### src/rtl/texture_ctrl.sv
// Texture selector: debounced up/down buttons plus MMIO index/status registers.
// Optional auto-advance timer is compiled in with `define TEXTURE_AUTOCYCLE_EN.
module texture_ctrl #(
    parameter int          NUM_TEXTURES    = 8,
    parameter int          DEBOUNCE_CYCLES = 4,
    parameter logic [11:0] IDX_ADDR        = 12'hFF0,
    parameter logic [11:0] STAT_ADDR       = 12'hFF1,
    parameter int          AUTO_PERIOD     = 1000
) (
    input  logic        clock,
    input  logic        reset,
    input  logic        BTNU,
    input  logic        BTND,
    input  logic [11:0] addr,
    input  logic        mwe,
    input  logic [31:0] wdata,
    input  logic [31:0] ram_rdata,
    output logic [31:0] rdata,
    output logic [3:0]  texture_idx,
    output logic        event_pending
);

    localparam int         CW       = $clog2(DEBOUNCE_CYCLES + 1);
    localparam logic [3:0] LAST_IDX = 4'(NUM_TEXTURES - 1);

    // Bit 0 is the up button, bit 1 the down button throughout.
    logic [1:0]    sync1_q, sync2_q, deb_q, deb_prev_q, press_q;
    logic [CW-1:0] dcnt_q [2];

    // NOTE: sequential state uses non-blocking assignments only, so every flop
    // samples the values from before the edge regardless of statement order.
    always_ff @(posedge clock) begin
        if (reset) begin
            sync1_q    <= '0;
            sync2_q    <= '0;
            deb_q      <= '0;
            deb_prev_q <= '0;
            press_q    <= '0;
            for (int i = 0; i < 2; i++) dcnt_q[i] <= '0;
        end else begin
            sync1_q    <= {BTND, BTNU};
            sync2_q    <= sync1_q;
            deb_prev_q <= deb_q;
            press_q    <= deb_q & ~deb_prev_q;
            for (int i = 0; i < 2; i++) begin
                if (sync2_q[i] != deb_q[i]) begin
                    if (dcnt_q[i] == CW'(DEBOUNCE_CYCLES - 1)) begin
                        deb_q[i]  <= sync2_q[i];
                        dcnt_q[i] <= '0;
                    end else begin
                        dcnt_q[i] <= dcnt_q[i] + 1'b1;
                    end
                end else begin
                    dcnt_q[i] <= '0;
                end
            end
        end
    end

    logic [3:0] idx_q, idx_d;
    logic [7:0] cnt_q, cnt_d;
    logic       dir_q, dir_d;
    logic       auto_en_q, auto_en_d;
    logic       pend_q;
    logic       up_acc, dn_acc, acc, idx_wr, stat_wr, auto_tick;

`ifdef TEXTURE_AUTOCYCLE_EN
    localparam int TW = (AUTO_PERIOD > 1) ? $clog2(AUTO_PERIOD) : 1;
    logic [TW-1:0] timer_q, timer_d;
    wire           unused_wdata = ^{wdata[31:9], wdata[7:4]};
`else
    wire           unused_wdata = ^{wdata[31:8], wdata[7:4]};
`endif

    // NOTE: every always_comb output gets a default first so no path infers a latch.
    always_comb begin
        up_acc    = press_q[0] & ~press_q[1];
        dn_acc    = press_q[1] & ~press_q[0];
        acc       = up_acc | dn_acc;
        idx_wr    = mwe && (addr == IDX_ADDR) && ({1'b0, wdata[3:0]} < 5'(NUM_TEXTURES));
        stat_wr   = mwe && (addr == STAT_ADDR);
        auto_tick = 1'b0;
        auto_en_d = 1'b0;
`ifdef TEXTURE_AUTOCYCLE_EN
        auto_tick = auto_en_q && (timer_q == TW'(AUTO_PERIOD - 1));
        auto_en_d = stat_wr ? wdata[8] : auto_en_q;
        // Timer idles at 0 while disabled, which also covers the 0->1 restart.
        timer_d   = (auto_en_q && !(acc || idx_wr || auto_tick)) ? timer_q + 1'b1 : '0;
`endif

        idx_d = idx_q;
        if (idx_wr)
            idx_d = wdata[3:0];
        else if (dn_acc)
            idx_d = (idx_q == 4'd0) ? LAST_IDX : idx_q - 4'd1;
        else if (up_acc || auto_tick)
            idx_d = (idx_q == LAST_IDX) ? 4'd0 : idx_q + 4'd1;

        dir_d = acc ? up_acc : dir_q;

        cnt_d = cnt_q;
        if (stat_wr)
            cnt_d = {7'd0, acc};
        else if (acc && cnt_q != 8'hFF)
            cnt_d = cnt_q + 8'd1;
    end

    always_ff @(posedge clock) begin
        if (reset) begin
            idx_q     <= '0;
            cnt_q     <= '0;
            dir_q     <= 1'b0;
            auto_en_q <= 1'b0;
            pend_q    <= 1'b0;
`ifdef TEXTURE_AUTOCYCLE_EN
            timer_q   <= '0;
`endif
        end else begin
            idx_q     <= idx_d;
            cnt_q     <= cnt_d;
            dir_q     <= dir_d;
            auto_en_q <= auto_en_d;
            pend_q    <= (cnt_d != 8'd0);
`ifdef TEXTURE_AUTOCYCLE_EN
            timer_q   <= timer_d;
`endif
        end
    end

    always_comb begin
        if (addr == IDX_ADDR)
            rdata = {28'd0, idx_q};
        else if (addr == STAT_ADDR)
            rdata = {22'd0, dir_q, auto_en_q, cnt_q};
        else
            rdata = ram_rdata;
    end

    assign texture_idx   = idx_q;
    assign event_pending = pend_q;

endmodule
### config.mk
export PLATFORM = ihp-sg13g2
export DESIGN_NAME = texture_ctrl
export DESIGN_NICKNAME = d
export VERILOG_FILES = /design/src/rtl/texture_ctrl.sv
export SDC_FILE = /design/constraint.sdc
export NUM_CORES = 1
export LEC_CHECK = 0
export ABC_AREA = 1
export BUFFER_PORTS_ARGS = -buffer_cell sg13g2_buf_2
export CAP_MARGIN = 5
export CELL_PAD_IN_SITES_DETAIL_PLACEMENT = 2
export CELL_PAD_IN_SITES_GLOBAL_PLACEMENT = 2
export CORE_MARGIN = 20
export CORE_UTILIZATION = 25
export CTS_BUF_LIST = sg13g2_buf_16
export CTS_CLUSTER_DIAMETER = 80
export CTS_CLUSTER_SIZE = 4
export DETAILED_ROUTE_END_ITERATION = 8
export PLACE_DENSITY_LB_ADDON = 0.1
export SLEW_MARGIN = 40
export SYNTH_ARGS = -nofsm -noshare
export SYNTH_HDL_FRONTEND = slang
export SYNTH_SLANG_ARGS = --single-unit
export TNS_END_PERCENT = 10
### constraint.sdc
create_clock -name clock -period 2.09 [get_ports clock]
set_input_delay 0.5225 -clock clock [delete_from_list [all_inputs] [get_ports clock]]
set_output_delay 0.5225 -clock clock [all_outputs]
set_load 0.02 [all_outputs]
* Yosys cells after proc, flatten, opt, wreduce, memory -nomap -nowiden *
Memory sizes are Yosys's and may differ from the RTL's.
Cells that the tools add are included.

operators by class
  add/sub/neg operators = 5
  multiply operators = 0
  div/mod/pow operators = 0
  order comparisons = 1
  equality and inequality tests = 8
  shift-type cells = 0
  muxes and demuxes = 39
  bitwise gates (word level) = 13
  reductions and logical operators = 9

operators with widths
  operator                                           count
  2-to-1 mux 32 bit                                  2
  == test 12 bit (second input constant)             2
  2-to-1 mux 1 bit                                   24
  2-to-1 mux 4 bit                                   5
  2-to-1 mux 3 bit                                   6
  2-to-1 mux 8 bit                                   2
  adder 8 x 1 -> 8 bit (second input constant)       1
  != test 8 bit (second input constant)              1
  nonzero test 8 bit                                 1
  OR 1 bit                                           7
  adder 3 x 1 -> 3 bit (second input constant)       2
  == test 3 x 2 -> 1 bit (second input constant)     2
  adder 4 x 1 -> 4 bit (second input constant)       1
  == test 4 x 3 -> 1 bit (second input constant)     1
  logical AND 1 bit                                  4
  logical NOT 4 bit                                  1
  < comparator 4 bit (second input constant)         1
  AND reduction 2 bit                                2
  subtractor 4 x 1 -> 4 bit (second input constant)  1
  nonzero test 3 bit                                 1
  AND 1 bit                                          2
  AND 2 bit                                          1
  != test 1 bit                                      2
  inverter 1 bit                                     2
  inverter 2 bit                                     1

word-level totals
  register bits after elaboration = 24
  latch bits = 0
  bits in writable memories = 6
  bits in read-only memories = 0
  bits of input ports = 81
  output and inout port bits = 37
  logic and storage cells = 86
  memories = 1

memory list
  memory  words  width  rd ports  clocked after Yosys merged registers in  wr ports  line  text
  dcnt_q  2      3      2         0                                        2         28    logic [CW-1:0] dcnt_q [2];

* Depth between registers and ports, before layout *
Gate-level depths: netlist of the first run.
An unclocked memory read counts as a cell.

  word-level depth = 9
  depth in mapped cells = 13
  mapped depth without buffers = 12

* Least setup slack after synthesis of the first run *
Ideal clock, no wire load.

  path type = input-to-output
  start point = in addr[3]
  end point = out rdata[0]
  arrival = 1.356 ns
  data required time = 1.567 ns
  slack = 0.211 ns
  cell stages on the path = 8
  path buffers = 1
  cell sequence = inv_1 nand4_1 nor4_1 nand2_2 inv_1 buf_2 o21ai_1 a21oi_1

on the way
  longest elaborated chain between the ends = 3
  elaborated cells between the ends (all ways) = 4
  classes of those cells = eq/ne: 2; mux: 2

RTL lines
  item                   line  text
  start: declaration     14    input logic [11:0] addr,
  == test 12 bit         133   else if (addr == STAT_ADDR)
  2-to-1 mux 32 bit      133
  2-to-1 mux 32 bit (*)  131   if (addr == IDX_ADDR)
  end: declaration       18    output logic [31:0] rdata,

Mark *: on every way between the ends. The rest lies on a longest branch, timed or not.

* Final worst setup path of the first run *
  start point = in addr[1]
  end point = out rdata[9]

The elaborated chain is that of the path after synthesis.

==> results of run 1 <==
## Yosys cell counts (all sizes together)
cell / number / area share
o21ai: 14 / 0.039
inv: 38 / 0.064
dfrbpq: 30 / 0.45
a221oi: 1 / 0.0045
nor2: 30 / 0.070
nand3: 14 / 0.039
tiehi: 1 / 0.0022
nor2b: 31 / 0.088
a21o: 1 / 0.0039
nor4: 3 / 0.010
xnor2: 6 / 0.027
nand3b: 1 / 0.0039
nor3: 10 / 0.028
nand2: 37 / 0.087
xor2: 1 / 0.0045
a21oi: 14 / 0.039
nand4: 5 / 0.017
buf: 6 / 0.017
## what timing repair did
item                       in CTS  in global routing
pin swaps                       0                  6
setup endpoints to repair      16                 26
setup buffers                   0                  6
hold buffers                    0                  0
hold endpoints to repair        0                  0
resized for setup               2                 11
## critical path, stage by stage
cell	delay (ns)
buf_8	0.06
inv_4	0.02
nand4_1	0.13
nor4_2	0.17
nand2_2	0.12
nor2_2	0.13
buf_1	0.10
nand2_1	0.05
o21ai_1	0.05
buf_2	0.13
## through the flow
| step | setup TNS (ns) | total power, mW | setup slack [ns] | hold slack, ns | util |
|---|---|---|---|---|---|
| CTS | 0 | 1.77 | 0.0120 | 0.231 | 0.380 |
| global placement | -0.559 | 0.907 | -0.0386 | 0.226 | 0.346 |
| finish | 0 | 1.75 | 0.0928 | 0.233 | 0.388 |
| global route | 0 | 1.81 | 0.0000729 | 0.239 | 0.388 |
| floorplan | 0 | 0.844 | 0.211 | 0.223 | - |
| detailed placement | -0.531 | 0.909 | -0.0388 | 0.231 | 0.346 |
## layout make-up
class,count,area (um^2)
clock inverter,2,10.9
fill,894,7600
clock buffer,9,408
timing repair buffer,105,985
sequential,30,1470
inverter,38,221
multi-input combinational,168,1500
tie,30,218
## cell families after synthesis
kind of cell,after synthesis,synth area share
and+or+nand+nor,131,0.343
buffers and inverters,44,0.0819
AOI/OAI and AO/OA,30,0.0869
DFF,30,0.454
xor gates and xnor gates,7,0.0314
other,1,0.00224
## metal layers
layer | up-vias | share of wire | track usage | routed length (um)
Metal1 | 1045 | - | - | -
Metal2 | 791 | 0.45 | 0.115 | 4100
Metal3 | 4 | 0.54 | 0.0978 | 4910
Metal4 | 0 | 0.0014 | 0 | 13
Metal5 | - | 0 | 0 | 0
## registers in the layout, indices dropped and copies added (netlist names)
name	cells
dcnt_q	6
dir_q	1
sync1_q	2
cnt_q	8
texture_idx	4
event_pending	1
press_q	2
deb_q	2
sync2_q	2
deb_prev_q	2
## power by group
group          switching, mW  internal, mW
Clock                  0.220         0.626
Sequential           0.00140         0.784
Combinational         0.0625        0.0599
## how the worst min path moves through the flow
stage	cells past startpoint	to
CTS	1	press_q[1]
detailed placement	1	press_q[0]
global placement	1	press_q[1]
global route	1	press_q[1]
finish	1	press_q[1]
floorplan	1	press_q[1]
==> metrics.cfg, run 1 <==
[global_routing]
grt_pass1_wl_um=13700
gr-usage-all-layers=0.0528
antenna_found_initial=0
grt_pass1_vias=2029
grt_max_degree=9
gr-total-overflow=0

[placed_design]
hpwl_um=7850
io_buffers=89
dp.cells=366
dpl_cell_area_um2=4290
gp_congestion=0.604

[cts]
cts_buffer_depth=2
clk_pin_slew_ns=0.02
cts_sinks=30
cts_root_buf=buf_16
numCtsBuffers=9
clk-insertion-delay-late_ns=0.16
cts_tree=done
h-tree-depth=3

[critical_path]
r2r_end=event_pending
crit_type=primary input to output port
reg2reg_slack_ns=0.79
startpoint=addr[1]
critPathCaptureType=output port
path_max_fanout=5
cp-endpoint=rdata[9]
worstSetupStartpointType=primary input
r2r_cells=9
cp_data_required_time_ns=1.57
arrival_ns=1.47
reg2reg_from=press_q[0]

[drt]
final_antenna_net_count=0
drt-initial-drc-count=39
routed_wl_um=9020
detail_route.first_pass.iterations=4
vias=1840
via_per_inst=4.82
wl_per_cell_um=23.6
drc=0

[hold_path]
hold_start=deb_prev_q[1]
min_path_type=flop to flop

[die]
fp.dieW_um=154
die_y_um=154
core_area_um2=12400
io-pin-count=118
dieArea_um2=23600
num_rows=29
n_tap_cell=0
start_util=0.261

[power]
leakagePower_nw=488
power_density_nw_per_um2=364
peakVddDrop_mv=3.31

[final_layout]
final_cell_mix=buf_2, inv_1, nand2_1
antennaDiodeCount=0
fin_area_um2=4820
drive_gt1_frac=0.304
instances_no_fill=382
final_common_cell=buf_2
layout.nets=463
area_growth_pct=48.9

[sta]
drv_fanout=0
final.setup_skew_ns=0.00200
period_needed_ns=2.00
hold_violations=0
period_share=0.956
worstMarginPinSlew_ns=0.366
maxSlewViolCount=0
setup_violations=0
max_slew_margin=0.854
rsz0062_at_grt=false
max_clock_freq_ghz=0.501

[synthesis]
seq_area_frac_synth=0.454
yosysWarnings=1
synth_cell_types=24
syn-cell-area_um2=3240
synth_cells=243
synth-seq-cells=30
avgSynthCellArea_um2=13.3

[outcome]
status=finished, final reports clean

[flow_run]
max_cap_viol_count=0

Note: power is estimated with default switching activity, not from simulation.
==> run 2, diff against run 1 <==
==> constraint.sdc (replaced) <==
create_clock -name clock -period 2.09 [get_ports clock]
set_input_delay 0.3135 -clock clock [delete_from_list [all_inputs] [get_ports clock]]
set_output_delay 0.3135 -clock clock [all_outputs]
set_load 0.02 [all_outputs]
==> run 2 against run 1 <==
Compared with the run above:
- sequential power about the same
- register-to-register slack lost 0.02 ns
- first-iteration DRC count is 31% higher
- critical endpoint is now rdata[18]
- largest power group unchanged
- highest routed layer unchanged
==> metrics.cfg, run 2 (same netlist as run 1, synthesis figures left out) <==
[critical_path]
arrival_ns=1.44  ; -0.03 ns
crit_slowest_cell=buf_1
slowest_delay_ns=0.19  ; +0.02 ns
path_cells=buf_2 > inv_1 > nand4_1 > nor4_1 > nand2_2 > inv_1 > buf_1 > buf_1 > nor2b_1 > buf_2
crit_type=primary input to output port
path_max_fanout=8  ; +3
cp_data_required_time_ns=1.78  ; +0.21 ns
r2r_cells=9  ; unchanged
critPathCaptureType=output port
worstSetupStartpointType=primary input

[drt]
drt-initial-drc-count=51  ; +31%
vias=1799  ; -2.2%
wl_per_cell_um=24.5  ; +3.7%
detail_route.first_pass.iterations=4  ; unchanged
final_antenna_net_count=0  ; unchanged
routed_wl_um=9190  ; +1.8%
via_per_inst=4.80  ; -0.40%
wl_metal4_um=26  ; +100%
drc=0  ; unchanged
wl_metal2_um=4210  ; +2.7%
metal3_length_um=4950  ; +0.86%
top_layer=Metal4

[power]
p_sw_frac=0.162  ; about the same
comb_power_share=0.068  ; -0.002
leakagePower_nw=494  ; +1.1%
peakVddDrop_mv=3.11  ; -5.8%
seq_power_share=0.449  ; about the same
power_switching_uw=283  ; -0.22%
power.share.clock=0.484  ; about the same
power.internal_mw=1.47  ; -0.22%
power_density_nw_per_um2=374  ; +2.7%

[sta]
drv_fanout=0  ; unchanged
max_clock_freq_ghz=0.571  ; +14%
finalSetupTns_ns=0  ; unchanged
hold_violations=0  ; unchanged
period_share=0.838  ; -0.117
final.setup_skew_ns=0.00206  ; +0.0000560 ns
max_slew_margin=0.849  ; -0.00519
rsz0062_at_grt=false
setup_violations=0  ; unchanged
maxSlewViolCount=0  ; unchanged
period_needed_ns=1.75  ; -0.245 ns
worstMarginPinSlew_ns=0.379  ; +0.0130 ns

[final_layout]
final_common_cell=buf_2
layout.nets=456  ; -1.5%
n_fill_cell=898  ; +0.45%
register_area_um2=1470  ; unchanged
drive_gt1_frac=0.283  ; -0.0210
final_cell_mix=buf_2, inv_1, nand2_1
instances_no_fill=375  ; -1.8%
largest_reg_flops=8  ; unchanged
area_growth_pct=44.7
multi_input_area_um2=1490  ; -0.72%
top_register=cnt_q
antennaDiodeCount=0  ; unchanged

[die]
start_util=0.261  ; unchanged
core_area_um2=12400  ; unchanged
num_rows=29  ; unchanged
fp.dieW_um=154  ; unchanged
io-pin-count=118  ; unchanged
n_tap_cell=0  ; unchanged
die_y_um=154  ; unchanged
dieArea_um2=23600  ; unchanged

[flow_run]
max_cap_viol_count=0  ; unchanged

[cts]
hold_buffers=0  ; unchanged
clk_pin_slew_ns=0.02  ; about the same
cts_sinks=30  ; unchanged
cts_root_buf=buf_16
cts_buffer_depth=2  ; unchanged
numCtsBuffers=9  ; unchanged
clk-insertion-delay-late_ns=0.16  ; about the same
h-tree-depth=3  ; unchanged
cts_setup_buffers=0  ; unchanged
cts_tree=done
postCtsResizedCells=0  ; -2

[global_routing]
grt_max_degree=9  ; unchanged
gr-usage-all-layers=0.0536  ; +0.000757
gr-total-overflow=0  ; unchanged
grt_pass1_vias=2073  ; +2.2%
grt_pass1_wl_um=13900  ; +1.6%
antenna_found_initial=0  ; unchanged

[placed_design]
dp.cells=364  ; -0.55%
gp_congestion=0.599  ; -0.93%
hpwl_um=7980  ; +1.6%
io_buffers=89  ; unchanged

[outcome]
status=finished, final reports clean

[hold_path]
whs_path_depth=1  ; unchanged
min_path_type=flop to flop

## run 2: cell types whose count changed in the layout (fill, tap and decap cells not counted), sizes merged
cell,change
buf,-7
## run 2: worst max-delay path: cells and delay by family
| family | cells | cell delay [ns] |
|---|---|---|
| buffers and inverters | 6 | 0.71 |
| and+or+nand+nor | 4 | 0.43 |
## run 2: area by class of cell
class | count | area share
clock buffer | 9 | 0.0872
clock inverter | 2 | 0.00233
inverter | 38 | 0.0446
multi-input combinational | 168 | 0.319
sequential | 30 | 0.314
tie | 30 | 0.0465
timing repair buffer | 98 | 0.186
## run 2: metal layers
layer / up-vias / global-route usage
Metal1: 1025 / -
Metal3: 8 / 0.0985
Metal5: - / 0
Metal2: 766 / 0.118
Metal4: 0 / 0
## run 2: power by group through the flow
| stage | Combinational [mW] | Clock, mW | Sequential, mW |
|---|---|---|---|
| final | 0.118 | 0.847 | 0.785 |
| after floorplan | 0.0538 | 0 | 0.790 |
| after global routing | 0.129 | 0.884 | 0.785 |
| after CTS | 0.119 | 0.865 | 0.785 |
| after detailed placement | 0.119 | 0 | 0.790 |
| after global placement | 0.116 | 0 | 0.790 |
## run 2: final timing paths
path	from	end	slack [ns]
hold reg to reg	deb_prev_q[1]	press_q[1]	0.23
setup / recovery	addr[3]	rdata[18]	0.34
hold / removal	deb_prev_q[1]	press_q[1]	0.23
setup reg to reg	press_q[0]	event_pending	0.77
## run 2: per-stage QoR
| stage | power, mW | hold WS [ns] | util | area (um^2) | setup WS (ns) |
|---|---|---|---|---|---|
| finish | 1.75 | 0.234 | 0.377 | 4680 | 0.338 |
| global route | 1.80 | 0.245 | 0.377 | 4680 | 0.207 |
| CTS | 1.77 | 0.234 | 0.377 | 4680 | 0.305 |
| detailed placement | 0.909 | 0.230 | 0.343 | 4260 | 0.310 |
| global placement | 0.907 | 0.226 | 0.343 | 4260 | 0.317 |
| floorplan | 0.844 | 0.223 | - | 3450 | 0.629 |
==> run 3, diff against run 2 <==
==> constraint.sdc (replaced) <==
create_clock -name clock -period 1.74 [get_ports clock]
set_input_delay 0.261 -clock clock [delete_from_list [all_inputs] [get_ports clock]]
set_output_delay 0.261 -clock clock [all_outputs]
set_load 0.02 [all_outputs]
==> run 3 against run 2 <==
Compared with the run above:
- wire length is 1.0% lower
- largest power group unchanged
- first-iteration DRC count is 18% higher
- non-clock buffer count is 4 higher
- critical endpoint is now rdata[12]
==> metrics.cfg, run 3 (same netlist as run 1, synthesis figures left out) <==
[outcome]
status=finished, final reports clean

[sta]
max_clock_freq_ghz=0.652
final.setup_skew_ns=0.00296  ; +0.000899 ns
hold_violations=0  ; unchanged
period_share=0.881
worstMarginPinSlew_ns=0.312  ; -0.0678 ns
maxSlewViolCount=0  ; unchanged
max_slew_margin=0.876  ; +0.0271
drv_fanout=0  ; unchanged
period_needed_ns=1.53
setup_violations=0  ; unchanged
rsz0062_at_grt=false
finalSetupTns_ns=0  ; unchanged
whs_ns=0.233  ; -0.000337 ns
setup_ws_ns=0.207  ; -0.131 ns

[cts]
cts_tree=done
clk-insertion-delay-late_ns=0.16  ; about the same
cts_buffer_depth=2  ; unchanged
cts_setup_buffers=0  ; unchanged
cts_root_buf=buf_16
postCtsResizedCells=0  ; unchanged
h-tree-depth=3  ; unchanged
numCtsBuffers=9  ; unchanged
clk_pin_slew_ns=0.02  ; about the same
cts_sinks=30  ; unchanged
hold_buffers=0  ; unchanged

[placed_design]
hpwl_um=7900  ; -1.1%
dp.cells=368  ; +1.1%
gp_congestion=0.600  ; +0.23%
io_buffers=89  ; unchanged
detailedPlace.worstSlack_ns=0.193  ; -0.117 ns
dpl_cell_area_um2=4290  ; +0.77%

[hold_path]
min_path_type=flop to flop

[final_layout]
final_cell_mix=buf_2, inv_1, nand2_1
antennaDiodeCount=0  ; unchanged
drive_gt1_frac=0.285  ; +0.00229
layout.nets=460  ; +0.88%
top_register=cnt_q
largest_reg_flops=8  ; unchanged
fin_area_um2=4710  ; +0.70%
instances_no_fill=379  ; +1.1%
area_growth_pct=45.7
final_common_cell=buf_2

[drt]
wl_per_cell_um=24.0  ; -2.1%
final_antenna_net_count=0  ; unchanged
routed_wl_um=9090  ; -1.0%
drc=0  ; unchanged
drt-initial-drc-count=60  ; +18%
vias=1852  ; +2.9%
detail_route.first_pass.iterations=4  ; unchanged
via_per_inst=4.89  ; +1.9%

[die]
num_rows=29  ; unchanged
core_area_um2=12400  ; unchanged
io-pin-count=118  ; unchanged
dieArea_um2=23600  ; unchanged
start_util=0.261  ; unchanged
fp.dieW_um=154  ; unchanged
n_tap_cell=0  ; unchanged
die_y_um=154  ; unchanged

[critical_path]
slowest_delay_ns=0.17  ; -0.02 ns
critPathCaptureType=output port
path_cells=buf_2 > inv_1 > nand4_1 > nor4_1 > nand2_2 > inv_1 > buf_2 > buf_1 > nor2b_1 > buf_2
crit_type=primary input to output port
worstSetupStartpointType=primary input
critPathBufInv=6  ; unchanged
arrival_ns=1.27  ; -0.17 ns
cp_data_required_time_ns=1.48  ; -0.30 ns
crit_top_cell=buf_2
crit_slowest_cell=buf_1
crit_family=buffers and inverters
path_max_fanout=8  ; unchanged

[power]
leakagePower_nw=494  ; about the same
peakVddDrop_mv=3.43  ; +10%
power_density_nw_per_um2=445  ; +19%

[global_routing]
grt_pass1_wl_um=13700  ; -1.9%
gr-usage-all-layers=0.0524  ; -0.00114
gr-total-overflow=0  ; unchanged
grt_pass1_vias=2068  ; -0.24%
antenna_found_initial=0  ; unchanged
grt_max_degree=9  ; unchanged

[flow_run]
max_cap_viol_count=0  ; unchanged

## run 3: cell types whose count changed in the layout (fill, tap and decap cells not counted), sizes merged
cell	before	now
buf	107	111
## run 3: report_power, final
group / internal [mW] / total [mW] / switching, mW
combinational: 0.0680 / 0.142 / 0.0741
clock: 0.752 / 1.01 / 0.259
sequential: 0.941 / 0.943 / 0.00167
## run 3: area by class of cell
type / instances / area [um^2]
clock buffers: 9 / 408
clock inverters: 2 / 10.9
fillers: 895 / 7700
inverters: 38 / 209
multi-input cells: 168 / 1490
flip-flops and latches: 30 / 1470
tie cells: 30 / 218
repair buffers: 102 / 905
## run 3: final timing paths
kind,to,slack (ns),cells after the start,start
setup / recovery,rdata[12],0.21,10,addr[3]
hold / removal,press_q[1],0.23,1,deb_prev_q[1]
setup reg to reg,event_pending,0.59,12,cnt_q[4]
hold reg to reg,press_q[1],0.23,1,deb_prev_q[1]
## run 3: metal layers
| layer | GRT usage | vias to the layer above | wire, um |
|---|---|---|---|
| Metal5 | 0 | - | 0 |
| Metal2 | 0.113 | 810 | 4130 |
| Metal4 | 0 | 0 | 60 |
| Metal1 | - | 1036 | - |
| Metal3 | 0.0979 | 6 | 4910 |
## run 3: worst register-to-register path, delay by kind of cell, from the launching register on
kind | cells | stage delay, ns
flops | 1 | 0.20
simple gates | 12 | 0.86
## run 3: metrics by stage
stage / utilization / total power [mW]
2_1_floorplan: - / 1.01
3_3_place_gp: 0.346 / 1.09
3_5_place_dp: 0.346 / 1.09
4_1_cts: 0.380 / 2.12
5_1_grt: 0.380 / 2.16
6_report: 0.380 / 2.10
